`src/rtl/serial_pkg.sv`:
```
// serial_pkg: shared serial-line FSM states and line constants
package serial_pkg;
  typedef enum logic [1:0] {IDLE, START, DATA, STOP} state_t;
  localparam logic LINE_IDLE = 1'b1;
endpackage

```
`src/rtl/piso_shreg.sv`:
```
// piso_shreg: loadable right-shift register exposing its LSB
module piso_shreg #(
  parameter int WIDTH = 8
) (
  input  logic             clk,
  input  logic             rst,
  input  logic             load,
  input  logic             shift,
  input  logic [WIDTH-1:0] d,
  output logic             lsb
);
  logic [WIDTH-1:0] q;
  always_ff @(posedge clk)
    q <= rst ? '0 : load ? d : shift ? q >> 1 : q;
  assign lsb = q[0];
endmodule

```
`src/rtl/piso_tx.sv`:
```
// piso_tx: parallel-in serial-out framer (start bit, LSB-first data, stop bits)
module piso_tx
  import serial_pkg::*;
#(
  parameter int WIDTH     = 8,
  parameter int STOP_BITS = 1
) (
  input  logic             clk,
  input  logic             rst,
  input  logic [WIDTH-1:0] din,
  input  logic             din_valid,
  output logic             din_ready,
  output logic             so,
  output logic             busy,
  output logic             frame_done
);
  localparam int CW = $clog2(WIDTH + 1);
  state_t          state, nxt;
  logic [CW-1:0]   cnt;
  logic            stop_cnt, armed, accept, last_stop, lsb;
  assign last_stop  = state == STOP && stop_cnt == 1'(STOP_BITS - 1);
  assign din_ready  = armed && (state == IDLE || last_stop);
  assign accept     = din_valid && din_ready;
  assign busy       = state != IDLE;
  assign frame_done = last_stop;
  always_comb begin
    nxt = state;
    case (state)
      IDLE:    nxt = accept ? START : IDLE;
      START:   nxt = DATA;
      DATA:    nxt = cnt == CW'(WIDTH - 1) ? STOP : DATA;
      default: nxt = last_stop ? (accept ? START : IDLE) : STOP;
    endcase
  end
  // so is loaded with the bit for the upcoming state, so the shifter advances on DATA entry too
  always_ff @(posedge clk) begin
    if (rst) begin
      state    <= IDLE;
      cnt      <= '0;
      stop_cnt <= 1'b0;
      armed    <= 1'b0;
      so       <= LINE_IDLE;
    end else begin
      state    <= nxt;
      cnt      <= state == DATA ? cnt + CW'(1) : '0;
      stop_cnt <= state == STOP && nxt == STOP ? stop_cnt + 1'b1 : 1'b0;
      armed    <= 1'b1;
      so       <= nxt == START ? 1'b0 : nxt == DATA ? lsb : LINE_IDLE;
    end
  end
  piso_shreg #(.WIDTH(WIDTH)) u_shreg (
    .clk   (clk),
    .rst   (rst),
    .load  (accept),
    .shift (nxt == DATA),
    .d     (din),
    .lsb   (lsb)
  );
endmodule

```
`config.mk`:
```
export PLATFORM = ihp-sg13g2
export DESIGN_NAME = piso_tx
export DESIGN_NICKNAME = d
export VERILOG_FILES = /design/src/rtl/serial_pkg.sv /design/src/rtl/piso_shreg.sv /design/src/rtl/piso_tx.sv
export SDC_FILE = /design/constraint.sdc
export NUM_CORES = 1
export LEC_CHECK = 0
export ABC_AREA = 0
export BUFFER_PORTS_ARGS = -buffer_cell sg13g2_buf_2
export CORE_MARGIN = 25
export CORE_UTILIZATION = 30
export DETAILED_ROUTE_END_ITERATION = 8
export HOLD_SLACK_MARGIN = 0.06
export SLEW_MARGIN = 10
export SYNTH_ARGS = -nofsm -noshare
export SYNTH_HDL_FRONTEND = slang
export SYNTH_SLANG_ARGS = --single-unit
export TNS_END_PERCENT = 20
```
`constraint.sdc`:
```
create_clock -name clk -period 1.6 [get_ports clk]
set_input_delay 0.08 -clock clk [delete_from_list [all_inputs] [get_ports clk]]
set_output_delay 0.08 -clock clk [all_outputs]
set_load 0.02 [all_outputs]
```
=== Word level (Yosys, flattened, before mapping) ===
Index checks and enable logic that the tools add are counted.

* Add/subtract/negate cells: 2
* Equality and inequality tests: 7
* Multiplexer cells: 9
* Bitwise operators: 3
* Reductions and logical operators: 10

{| class="wikitable"
|+ Operators with widths
! operator !! number
|-
| $mux W8 || 2
|-
| $eq A2 B2 Y1 const B || 4
|-
| $pmux W2 S3 || 1
|-
| $mux W1 || 5
|-
| $add A4 B1 Y4 const B || 1
|-
| $eq A2 B1 Y1 const B || 2
|-
| $eq A4 B3 Y1 const B || 1
|-
| $logic_and A1 B1 Y1 || 4
|-
| $reduce_bool A2 Y1 || 2
|-
| $reduce_or A2 Y1 || 2
|-
| $not A1 Y1 || 3
|-
| $logic_not A2 Y1 || 1
|-
| $mux W2 || 1
|-
| $add A1 B1 Y1 const B || 1
|-
| $logic_or A1 B1 Y1 || 1
|}

* Flip-flop bits (word level): 17
* Input bits: 11
* Logic and storage cells: 37

=== Longest topological paths before layout ===
Gate-level depths: netlist of the first run.

* Word-level depth: 12
* Gate-level depth with buffers: 5
* Mapped depth without buffers: 4

=== By module ===
A second synthesis of the first run with hierarchy kept.

* Cell total of the unflattened synthesis: 89
* Area total of the unflattened synthesis: 1,564.0 µm²

{| class="wikitable"
|+ By module, submodules not included
! module !! times used !! cells each !! area an instance (µm²)
|-
| piso_shreg || 1 || 43 || 796.5
|-
| piso_tx || 1 || 46 || 767.5
|}

=== Least setup slack after synthesis of the first run ===
No wires, ideal clock.

* Path type: flip-flop to flip-flop
* Start: register state[0]
* End: register u_shreg.q[7]
* Arrival time: 763 ps
* Data required time: 1,477 ps
* Slack: 714 ps
* Cell stages (with the launch flop): 6
* Buffers on the path: 1
* Cells stage by stage: dfrbpq_1 -> or2_2 -> a21o_1 -> buf_4 -> nand4_1 -> a21oi_1

* Longest elaborated chain between the ends: 10
* Elaborated cells between the ends (all ways): 14
* Those cells by class: eq/ne (4); mux (4); reduce/logical (6)

{| class="wikitable"
|+ RTL lines
! element !! line !! text
|-
| start: declaration || piso_tx.sv:18 || <nowiki>state_t state, nxt;</nowiki>
|-
| start signal: assignment || piso_tx.sv:44 || <nowiki>state <= nxt;</nowiki>
|-
| $eq A2 B2 Y1 || piso_tx.sv:21 || <nowiki>assign last_stop = state == STOP && stop_cnt == 1'(STOP_BITS - 1);</nowiki>
|-
| $logic_and A1 B1 Y1 || piso_tx.sv:21 ||
|-
| $logic_or A1 B1 Y1 || piso_tx.sv:22 || <nowiki>assign din_ready = armed && (state == IDLE || last_stop);</nowiki>
|-
| $logic_and A1 B1 Y1 || piso_tx.sv:22 ||
|-
| $logic_and A1 B1 Y1 || piso_tx.sv:23 || <nowiki>assign accept = din_valid && din_ready;</nowiki>
|-
| $mux W1 || piso_tx.sv:29, piso_tx.sv:32 ||
|-
| $mux W2 || piso_tx.sv:32 || <nowiki>default: nxt = last_stop ? (accept ? START : IDLE) : STOP;</nowiki>
|-
| $pmux W2 S3 || piso_tx.sv:28 || <nowiki>case (state)</nowiki>
|-
| $eq A2 B2 Y1 || piso_tx.sv:55 || <nowiki>.shift (nxt == DATA),</nowiki>
|-
| $reduce_bool A2 Y1 (no source line) || -- ||
|-
| end signal: assignment || piso_shreg.sv:14 || <nowiki>q <= rst ? '0 : load ? d : shift ? q >> 1 : q;</nowiki>
|-
| end: declaration || piso_shreg.sv:12 || <nowiki>logic [WIDTH-1:0] q;</nowiki>
|}

Parallel ways exist; a longest one is shown, timed or not.
A chain may end at the register's enable or synchronous reset.

=== Worst setup path in the final report of the first run ===
* Start: register cnt[0]
* End: register u_shreg.q[7]

* Longest elaborated chain between the ends: 5

{| class="wikitable"
|+ RTL lines
! element !! line !! text
|-
| start: declaration || piso_tx.sv:19 || <nowiki>logic [CW-1:0] cnt;</nowiki>
|-
| start signal: assignment || piso_tx.sv:45 || <nowiki>cnt <= state == DATA ? cnt + CW'(1) : '0;</nowiki>
|-
| $eq A4 B3 Y1 || piso_tx.sv:31 || <nowiki>DATA: nxt = cnt == CW'(WIDTH - 1) ? STOP : DATA;</nowiki>
|-
| $mux W1 || piso_tx.sv:31 ||
|-
| $pmux W2 S3 || piso_tx.sv:28 ||
|-
| $eq A2 B2 Y1 || piso_tx.sv:55 ||
|-
| $reduce_bool A2 Y1 (no source line) || -- ||
|}

No other way between the ends.

==> flow_summary.toml, run 1 <==
[cts]
cts_tree = "built"
cts.htree.levels = 2
cts_setup_buffers = 0
root_buffer = "buf_4"
insertion_delay_ps = 190
clk_pin_slew_ps = 40
cts_sinks = 17
cts_buffers = 5
cts_buffer_depth = 2

[final_layout]
register_area_sq_um = 832.8
fin_area_sq_um = 1916
nets = 146
n_antenna_cell = 0
num-fill-cells = 313
fin_util_pct = 39.64
layout-drive-gt1-share_pct = 16.91
multiInputGateArea_sq_um = 649.6
area_growth_syn_to_layout_pct = 24.68

[setup_path]
worstSetupPathType = "reg2reg"
required_ps = 1670
crit_arrival_ps = 1490
path_cells = "nand3_1, o21ai_1, buf_1, nand4_1, a21oi_1, dlygate4sd3_1"
slowest_delay_ps = 380
crit_path_start_kind = "flip-flop"
worstPathMaxFanout = 8
cp-end-kind = "flip-flop"
slowest_stage = "dlygate4sd3_1"
regToRegSetupSlack_ps = 180

[timing]
slew_viol_final = 0
worst_pin_slew_ps = 312.3
tns_ps = 0
setup_ws_ps = 178.9
drv_fanout = 0
clock-skew-final_ps = 3.017
fin_crit_sh_pct = 88.82
min_period_ps = 1421
report.final.setup_viol = 0
hold_violations = 0
slew_headroom_pct = 87.54
clock.fmax_mhz = 703.7
rsz0062_at_grt = "no"
timing.hold.ws_ps = 100.1

[global_route]
grt_max_degree = 9
grt_antenna_before_repair = 0
grt_pass1_wl_um = 4392
grt_pass1_vias = 733
grt_overflow = 0
grtUsageTotal_pct = 2.923

[synth]
synth_cell_types = 24
seq_area_frac_synth_pct = 54.19
synth_area_per_cell_sq_um = 16.52
syn_area_sq_um = 1537
synth_warnings = 1
netlist_instances = 93
ys_ff_latch = 17

[run]
maxCapViolations = 0

[detailed_routing]
first_pass_iters = 4
wl_per_cell_um = 19.49
wl_um = 2651
via_count = 723
avgViaCountPerCell = 5.316
drt-initial-drc-count = 53
postRouteAntennaNets = 0
drc = 0

[floorplan]
die-width_um = 121.6
die_h_um = 121.6
std_cell_rows = 18
initial_utilization_pct = 31.79
io_pins = 15
nWellTaps = 0
core_sq_um = 4834
die_area_sq_um = 14780

[placed_design]
placed_area_sq_um = 1793
finalWeightedCongestion = 0.4777
io_buffers = 14
post-dp-hpwl_um = 2076
place_ws_ps = 529.4

[outcome]
outcome = "finished, final reports clean"

[power]
leakagePower_nw = 188.5
irDropWorstVdd_mv = 2.282
p_per_area_nw_per_um2 = 473.8

[hold_path]
hp-class = "in2reg"
-- synthesized netlist by cell type, drive strengths merged --
cell	instances	area (sq um)
inv	3	16.33
o21ai	17	154.2
a21oi	19	177.8
nor2	5	36.29
or2	1	10.89
nand2	5	36.29
nand3	1	9.072
a21o	1	12.70
dfrbpq	17	832.8
buf	2	23.59
xnor2	2	29.03
nand4	1	10.89
nor3	1	9.072
nand2b	2	23.59
tiehi	1	7.258
xor2	1	14.52
nand3b	1	12.70
and3	1	12.70
nor2b	2	18.14
and2	9	81.65
tielo	1	7.258
-- cell type report --
| cell class | count | area share [%] |
|---|---|---|
| inverter | 3 | 0.8523 |
| sequential | 17 | 43.47 |
| multi-input combinational | 69 | 33.90 |
| timing repair buffer | 21 | 10.32 |
| clock buffer | 5 | 3.788 |
| clock inverter | 3 | 0.8523 |
| tie | 18 | 6.818 |
-- placed cells by master, fill, tap and decap left out --
cell           instances
nor3_1                 1
buf_4                  5
dfrbpq_1              17
nand3b_1               1
nand2b_2               1
buf_2                 15
nor2_1                 5
o21ai_1               17
a21oi_2                1
xnor2_1                2
a21o_1                 1
nand4_1                1
inv_1                  6
nand2_1                5
and3_1                 1
dlygate4sd3_1          2
nand3_1                1
or2_2                  1
nor2b_1                2
tiehi                 17
buf_1                  4
nand2b_1               1
tielo                  1
xor2_1                 1
a21oi_1               18
and2_1                 9
-- critical path, delay by kind of cell (launching register included) --
| kind | cells | cell delay [ps] |
|---|---|---|
| flip-flops | 1 | 220 |
| AND/OR/NAND/NOR | 2 | 290 |
| buffers and inverters | 2 | 570 |
| AO/OA/AOI/OAI | 2 | 230 |
-- flip-flops by register name, indices dropped and copies added, names as in the netlist --
name,cells
armed,1
so,1
u_shreg.q,8
state,2
cnt,4
stop_cnt,1
-- routing by layer --
| layer | vias to the layer above | wire (um) | track usage [%] |
|---|---|---|---|
| Metal5 | - | 0 | 0 |
| Metal4 | 0 | 40 | 0 |
| Metal3 | 15 | 1225 | 4.563 |
| Metal2 | 307 | 1385 | 7.468 |
| Metal1 | 401 | - | - |
-- where the power goes --
part	total, mW	internal [mW]	switching (mW)
Clock	0.224	0.120	0.103
Combinational	0.0764	0.0339	0.0425
Sequential	0.608	0.599	0.00888
Total	0.908	0.753	0.155
-- final timing paths --
kind                startpoint      endpoint  cells after the start
hold / removal          din[4]  u_shreg.q[4]                      3
hold reg to reg   u_shreg.q[4]  u_shreg.q[3]                      2
setup reg to reg        cnt[0]  u_shreg.q[7]                      6
setup / recovery        cnt[0]  u_shreg.q[7]                      6
-- through the flow --
| step | power (mW) | std cells |
|---|---|---|
| 2_1_floorplan | 0.6612 | 109 |
| 3_3_place_gp | 0.6855 | 126 |
| 3_5_place_dp | 0.6867 | 126 |
| 4_1_cts | 0.9147 | 136 |
| 5_1_grt | 0.9487 | 136 |
| 6_report | 0.9079 | 136 |
-- logic make-up (layout without fill, tap and decap cells) --
| group | after synthesis | in the layout | share of synthesized area (%) |
|---|---|---|---|
| other cells | 2 | 18 | 0.9445 |
| xor+xnor | 3 | 3 | 2.834 |
| compound gates | 37 | 37 | 22.43 |
| simple gates | 29 | 29 | 17.00 |
| flops | 17 | 17 | 54.19 |
| buf+inv | 5 | 32 | 2.597 |
-- repair_timing --
item,4_1_cts,5_1_grt
hold endpoints to repair,3,0
endpoints found under the setup margin,0,1
resized for setup,0,1
hold buffers,2,0
No activity file was read; power rests on OpenSTA's default activity.
==> run 2: changes to the inputs <==
--- a/config.mk
+++ b/config.mk
@@ -7,10 +7,11 @@
 export LEC_CHECK = 0
 export ABC_AREA = 0
 export BUFFER_PORTS_ARGS = -buffer_cell sg13g2_buf_2
-export CORE_MARGIN = 25
-export CORE_UTILIZATION = 30
+export CORE_AREA = 25 25 88 91
 export DETAILED_ROUTE_END_ITERATION = 8
+export DIE_AREA = 0 0 113 116
 export HOLD_SLACK_MARGIN = 0.06
+export RECOVER_POWER = 100
 export SLEW_MARGIN = 10
 export SYNTH_ARGS = -nofsm -noshare
 export SYNTH_HDL_FRONTEND = slang
==> run 2 against run 1 <==
Effect of this change:
- non-clock buffer count unchanged
- count of clock-buffer cells in the layout unchanged
- first-iteration DRC count down 47%
- flip-flop and latch count unchanged
- register-to-register slack barely moved
- largest power group unchanged
==> flow_summary.toml, run 2 (synthesized netlist as in run 1, its figures left out) <==
[final_layout]
nets = 146
num-fill-cells = 253
final_cells = 136
final_cell_mix = "18 x a21oi_1, 17 x o21ai_1, 17 x dfrbpq_1, 17 x tiehi, 14 x buf_2"
n_antenna_cell = 0
fin_area_sq_um = 1878
largest_register_ffs = 8
final_common_cell = "a21oi_1"
largest_register = "u_shreg.q"
area_growth_syn_to_layout_pct = 22.20
biggestRegsByFlops = "u_shreg.q (8), cnt (4), state (2)"
layout-drive-gt1-share_pct = 12.50

[setup_path]
reg2reg_from = "state[0]"
worstPathMaxFanout = 8
slowest_stage = "dlygate4sd3_1"
required_ps = 1670
r2r_end = "u_shreg.q[7]"
critical_path.startpoint = "state[0]"
worstSetupPathType = "reg2reg"
crit_family = "buffers and inverters"
regToRegSetupSlack_ps = 170
crit_path_start_kind = "flip-flop"
cp-end-kind = "flip-flop"
crit_arrival_ps = 1500
path_buf_inv = 2
slowest_delay_ps = 370
path_cells = "or2_2, a21o_1, buf_1, nand4_1, a21oi_1, dlygate4sd3_1"
reg2reg_depth = 6

[timing]
clock-skew-final_ps = 5.478
worst_pin_slew_ps = 319.8
slew_headroom_pct = 87.25
min_period_ps = 1429
drv_fanout = 0
rsz0062_at_grt = "no"
report.final.setup_viol = 0
hold_violations = 0
timing.hold.ws_ps = 99.38
fin_crit_sh_pct = 89.32
tns_ps = 0
clock.fmax_mhz = 699.7
slew_viol_final = 0

[power]
leakagePower_nw = 139.1
irDropWorstVdd_mv = 2.202
p_per_area_nw_per_um2 = 447.4

[hold_path]
hp-class = "in2reg"
hp-start = "din[0]"
hold-path-cell-count = 3
hold_end = "u_shreg.q[0]"

[cts]
root_buffer = "buf_2"
cts_setup_buffers = 0
cts_sinks = 17
cts_buffers = 5
cts_resized = 0
insertion_delay_ps = 190
clk_pin_slew_ps = 60
cts.htree.levels = 2
cts_tree = "built"
cts_buffer_depth = 2

[floorplan]
die-width_um = 113
std_cell_rows = 17
die_area_sq_um = 13110
core_sq_um = 4010
nWellTaps = 0
initial_utilization_pct = 38.33
io_pins = 15
die_h_um = 116

[detailed_routing]
dr_wl_metal4_um = 21
dr_wl_metal3_um = 1096
drt-initial-drc-count = 28
drc = 0
via_count = 710
wl_um = 2517
first_pass_iters = 4
wl_per_cell_um = 18.51
drt-metal2-wl_um = 1400
avgViaCountPerCell = 5.221
postRouteAntennaNets = 0

[placed_design]
dp_cells = 126
placed_area_sq_um = 1793
post-dp-hpwl_um = 1984
finalWeightedCongestion = 0.5163
io_buffers = 14

[global_route]
grt_pass1_wl_um = 4219
grt_overflow = 0
grt_pass1_vias = 745
grtUsageTotal_pct = 3.006
grt_max_degree = 9
grt_antenna_before_repair = 0

[outcome]
outcome = "finished, final reports clean"

[run]
maxCapViolations = 0
==> run 2: cell count changes in the layout (fill, tap and decap cells not counted) <==
cell / delta
buf_1: +6
buf_2: -1
buf_4: -5
==> run 2: worst max path at each step <==
stage | depth (start not counted) | end | slack (ps)
detailed placement | 5 | u_shreg.q[6] | 530
CTS | 6 | u_shreg.q[7] | 160
floorplan | 5 | u_shreg.q[7] | 710
global route | 6 | u_shreg.q[7] | 50
finish | 6 | u_shreg.q[7] | 170
global placement | 5 | u_shreg.q[6] | 510
==> run 2: repair_timing <==
| action | in CTS | in global routing |
|---|---|---|
| hold buffers | 2 | 0 |
| hold endpoints to repair | 3 | 0 |
| setup endpoints to repair | 0 | 0 |
==> run 2: report_power, final <==
group / switching, mW / internal (mW)
Combinational: 0.0413 / 0.0320
Clock: 0.0933 / 0.0675
Sequential: 0.00923 / 0.597
==> run 2: area by class of cell <==
cell class | instances | area (sq um) | share of cell area [%]
inverters | 3 | 16.33 | 0.8696
repair buffers | 21 | 186.9 | 9.952
clock buffers | 5 | 45.36 | 2.415
clock inverters | 3 | 16.33 | 0.8696
flip-flops and latches | 17 | 832.8 | 44.35
tie cells | 18 | 130.6 | 6.957
multi-input cells | 69 | 649.6 | 34.59
==> run 2: tightest hold or removal path, delay by kind of cell <==
family,cells,cell delay [ps]
AO/OA/AOI/OAI,2,120
buffers and inverters,1,60
==> run 2: through the flow <==
step	setup WS (ps)	util, %	power (mW)
2_1_floorplan	714.0	-	0.6612
3_3_place_gp	513.2	44.71	0.6865
3_5_place_dp	533.7	44.71	0.6869
4_1_cts	157.8	47.06	0.8515
5_1_grt	51.49	46.83	0.8792
6_report	170.9	46.83	0.8401
==> run 2: per-layer routing <==
metal   up-vias  share of wire [%]  global-route usage (%)
Metal5        -                  0                       0
Metal4        0               0.83                       0
Metal3        8                 44                   4.647
Metal2      303                 56                   7.665
Metal1      399                  -                       -
==> run 3: changes to the inputs <==
--- a/config.mk
+++ b/config.mk
@@ -12,8 +12,10 @@
 export DIE_AREA = 0 0 113 116
 export HOLD_SLACK_MARGIN = 0.06
 export RECOVER_POWER = 100
-export SLEW_MARGIN = 10
+export REMOVE_ABC_BUFFERS = 1
+export SLEW_MARGIN = 0
 export SYNTH_ARGS = -nofsm -noshare
 export SYNTH_HDL_FRONTEND = slang
+export SYNTH_HIERARCHICAL = 1
 export SYNTH_SLANG_ARGS = --single-unit
 export TNS_END_PERCENT = 20
==> run 3 against run 2 <==
Effect of this change:
- global-route usage fell by 0.063 points
- register-to-register slack improved by 220 ps
- worst setup slack improved by 220 ps
- sequential share of layout area rose by 0.65 points
- die area did not move
- combinational power rose by 49%
- design area fell by 1.4%
- worst hold slack improved by 8.0 ps
- largest cell class unchanged
==> flow_summary.toml, run 3 <==
[synth]
syn_area_sq_um = 1564
yosysTopAreaCellShare_pct = 53.25
synth_common_cells = "17 x dfrbpq_1, 13 x nor2_1, 12 x nand2b_1"
synthTopCellsByArea = "dfrbpq_1 53%, mux2_1 8.1%, nand2b_1 7.0%, nor2_1 6.0%, o21ai_1 5.8%"
seq_area_frac_synth_pct = 53.25
synth_area_per_cell_sq_um = 17.57
synth_area_leader_cell = "dfrbpq_1"
synthFlopType = "dfrbpq_1"
synth.most_common_cell = "dfrbpq_1"
synth_cell_types = 23
ys_ff_latch = 17
synth_warnings = 4
netlist_instances = 89

[placed_design]
io_buffers = 14
finalWeightedCongestion = 0.4717
post-dp-hpwl_um = 1964
dp_cells = 120
place_ws_ps = 399.6
placed_area_sq_um = 1769

[timing]
setup_ws_ps = 387.4
tns_ps = 0
slew_viol_final = 0
fin_crit_sh_pct = 75.79
report.final.setup_viol = 0
timing.hold.ws_ps = 107.4
slew_headroom_pct = 90.97
drv_fanout = 0
min_period_ps = 1213
worst_pin_slew_ps = 226.5
clock.fmax_mhz = 824.7
hold_violations = 0
clock-skew-final_ps = 5.681
rsz0062_at_grt = "no"

[detailed_routing]
first_pass_iters = 2
wl_per_cell_um = 18.76
avgViaCountPerCell = 4.762
drc = 0
wl_um = 2439
postRouteAntennaNets = 0
via_count = 619
drt-initial-drc-count = 57

[power]
report.power.total_mw = 0.8925
irDropWorstVdd_mv = 4.220
p_per_area_nw_per_um2 = 482.2
leakagePower_nw = 139.5

[final_layout]
nets = 140
n_antenna_cell = 0
register_area_sq_um = 832.8
multiInputGateArea_sq_um = 629.6
largest_register = "u_shreg/q"
layout-drive-gt1-share_pct = 12.31
num-fill-cells = 258
area_growth_syn_to_layout_pct = 18.33
final_cell_mix = "17 x dfrbpq_1, 17 x tiehi, 14 x nor2_1, 14 x buf_2, 12 x nand2b_1"
biggestRegsByFlops = "u_shreg/q (8), cnt (4), state (2)"
largest_register_ffs = 8
final_cells = 130
fin_area_sq_um = 1851
fin_util_pct = 46.15

[floorplan]
io_pins = 15
die_h_um = 116
core_sq_um = 4010
nWellTaps = 0
std_cell_rows = 17
initial_utilization_pct = 39.00
die_area_sq_um = 13110
die-width_um = 113

[cts]
cts_buffer_depth = 2
cts_resized = 0
cts_tree = "built"
clk_pin_slew_ps = 60
insertion_delay_ps = 200
cts_sinks = 17
root_buffer = "buf_2"
cts.htree.levels = 2
cts_buffers = 5

[global_route]
grt_overflow = 0
grt_max_degree = 9
grt_pass1_vias = 639
grt_antenna_before_repair = 0
grtUsageTotal_pct = 2.943
grt_pass1_wl_um = 3952

[setup_path]
worstPathMaxFanout = 8
crit_arrival_ps = 1300
cp-endpoint = "u_shreg/q[4]"
critical_path.startpoint = "state[1]"
worstSetupPathType = "reg2reg"
regToRegSetupSlack_ps = 390
required_ps = 1690
r2r_end = "u_shreg/q[4]"
cp-end-kind = "flip-flop"
crit_path_start_kind = "flip-flop"
reg2reg_from = "state[1]"
reg2reg_depth = 6

[hold_path]
hp-class = "in2reg"

[outcome]
outcome = "finished, final reports clean"

[run]
maxCapViolations = 0
run 3: changes by cell type after synthesis, moves of 7 or more:
cell / before / now
nand2b_1: 1 / 12
nor2_1: 5 / 13
o21ai_1: 17 / 10
a21oi_1: 18 / 3
and2_1: 9 / 1
mux2_1: 0 / 7
run 3: cells by family after synthesis:
logic type	count (synthesis)	synth area share, %
muxes	7	8.121
DFF	17	53.25
xor gates and xnor gates	2	1.856
other	3	1.392
buffers and inverters	5	4.873
AOI/OAI and AO/OA	15	9.047
and+or+nand+nor	40	21.46
run 3: power breakdown:
group          switching (mW)  internal, mW
clock network           0.101        0.0676
registers              0.0109         0.603
logic                  0.0519        0.0573
run 3: how the worst min path moves through the flow:
stage	startpoint	to	slack, ps	cells past startpoint
2_1_floorplan	rst	state[1]	140	1
3_3_place_gp	rst	u_shreg/q[6]	260	2
3_5_place_dp	rst	u_shreg/q[6]	260	2
4_1_cts	din[7]	u_shreg/q[7]	70	3
5_1_grt	din[1]	u_shreg/q[1]	90	4
6_report	din[5]	u_shreg/q[5]	110	4
run 3: metal layers:
metal   GRT usage (%)  part of all wire (%)  wire, um  up-vias
Metal3          4.647                    41      1002        8
Metal5              0                     0         0        -
Metal1              -                     -         -      365
Metal4              0                  0.98        24        0
Metal2          7.384                    58      1412      246
run 3: what timing repair did:
item | 4_1_cts | 5_1_grt
setup buffers | 0 | 0
hold endpoints to repair | 2 | 1
hold buffers | 1 | 1
endpoints found under the setup margin | 0 | 0
run 3: critical path, stage by stage, from the launching register on:
cell and delay [ps]:
dfrbpq_1 250, nand2b_1 110, o21ai_1 140, buf_1 240, mux2_1 210, o21ai_1 100, nor2_1 50
run 3: cell type report:
cell class	count	area share, %
clock buffers	5	2.451
tie cells	18	7.059
flip-flops and latches	17	45.00
repair buffers	20	9.706
inverters	3	0.8824
multi-input cells	64	34.02
clock inverters	3	0.8824
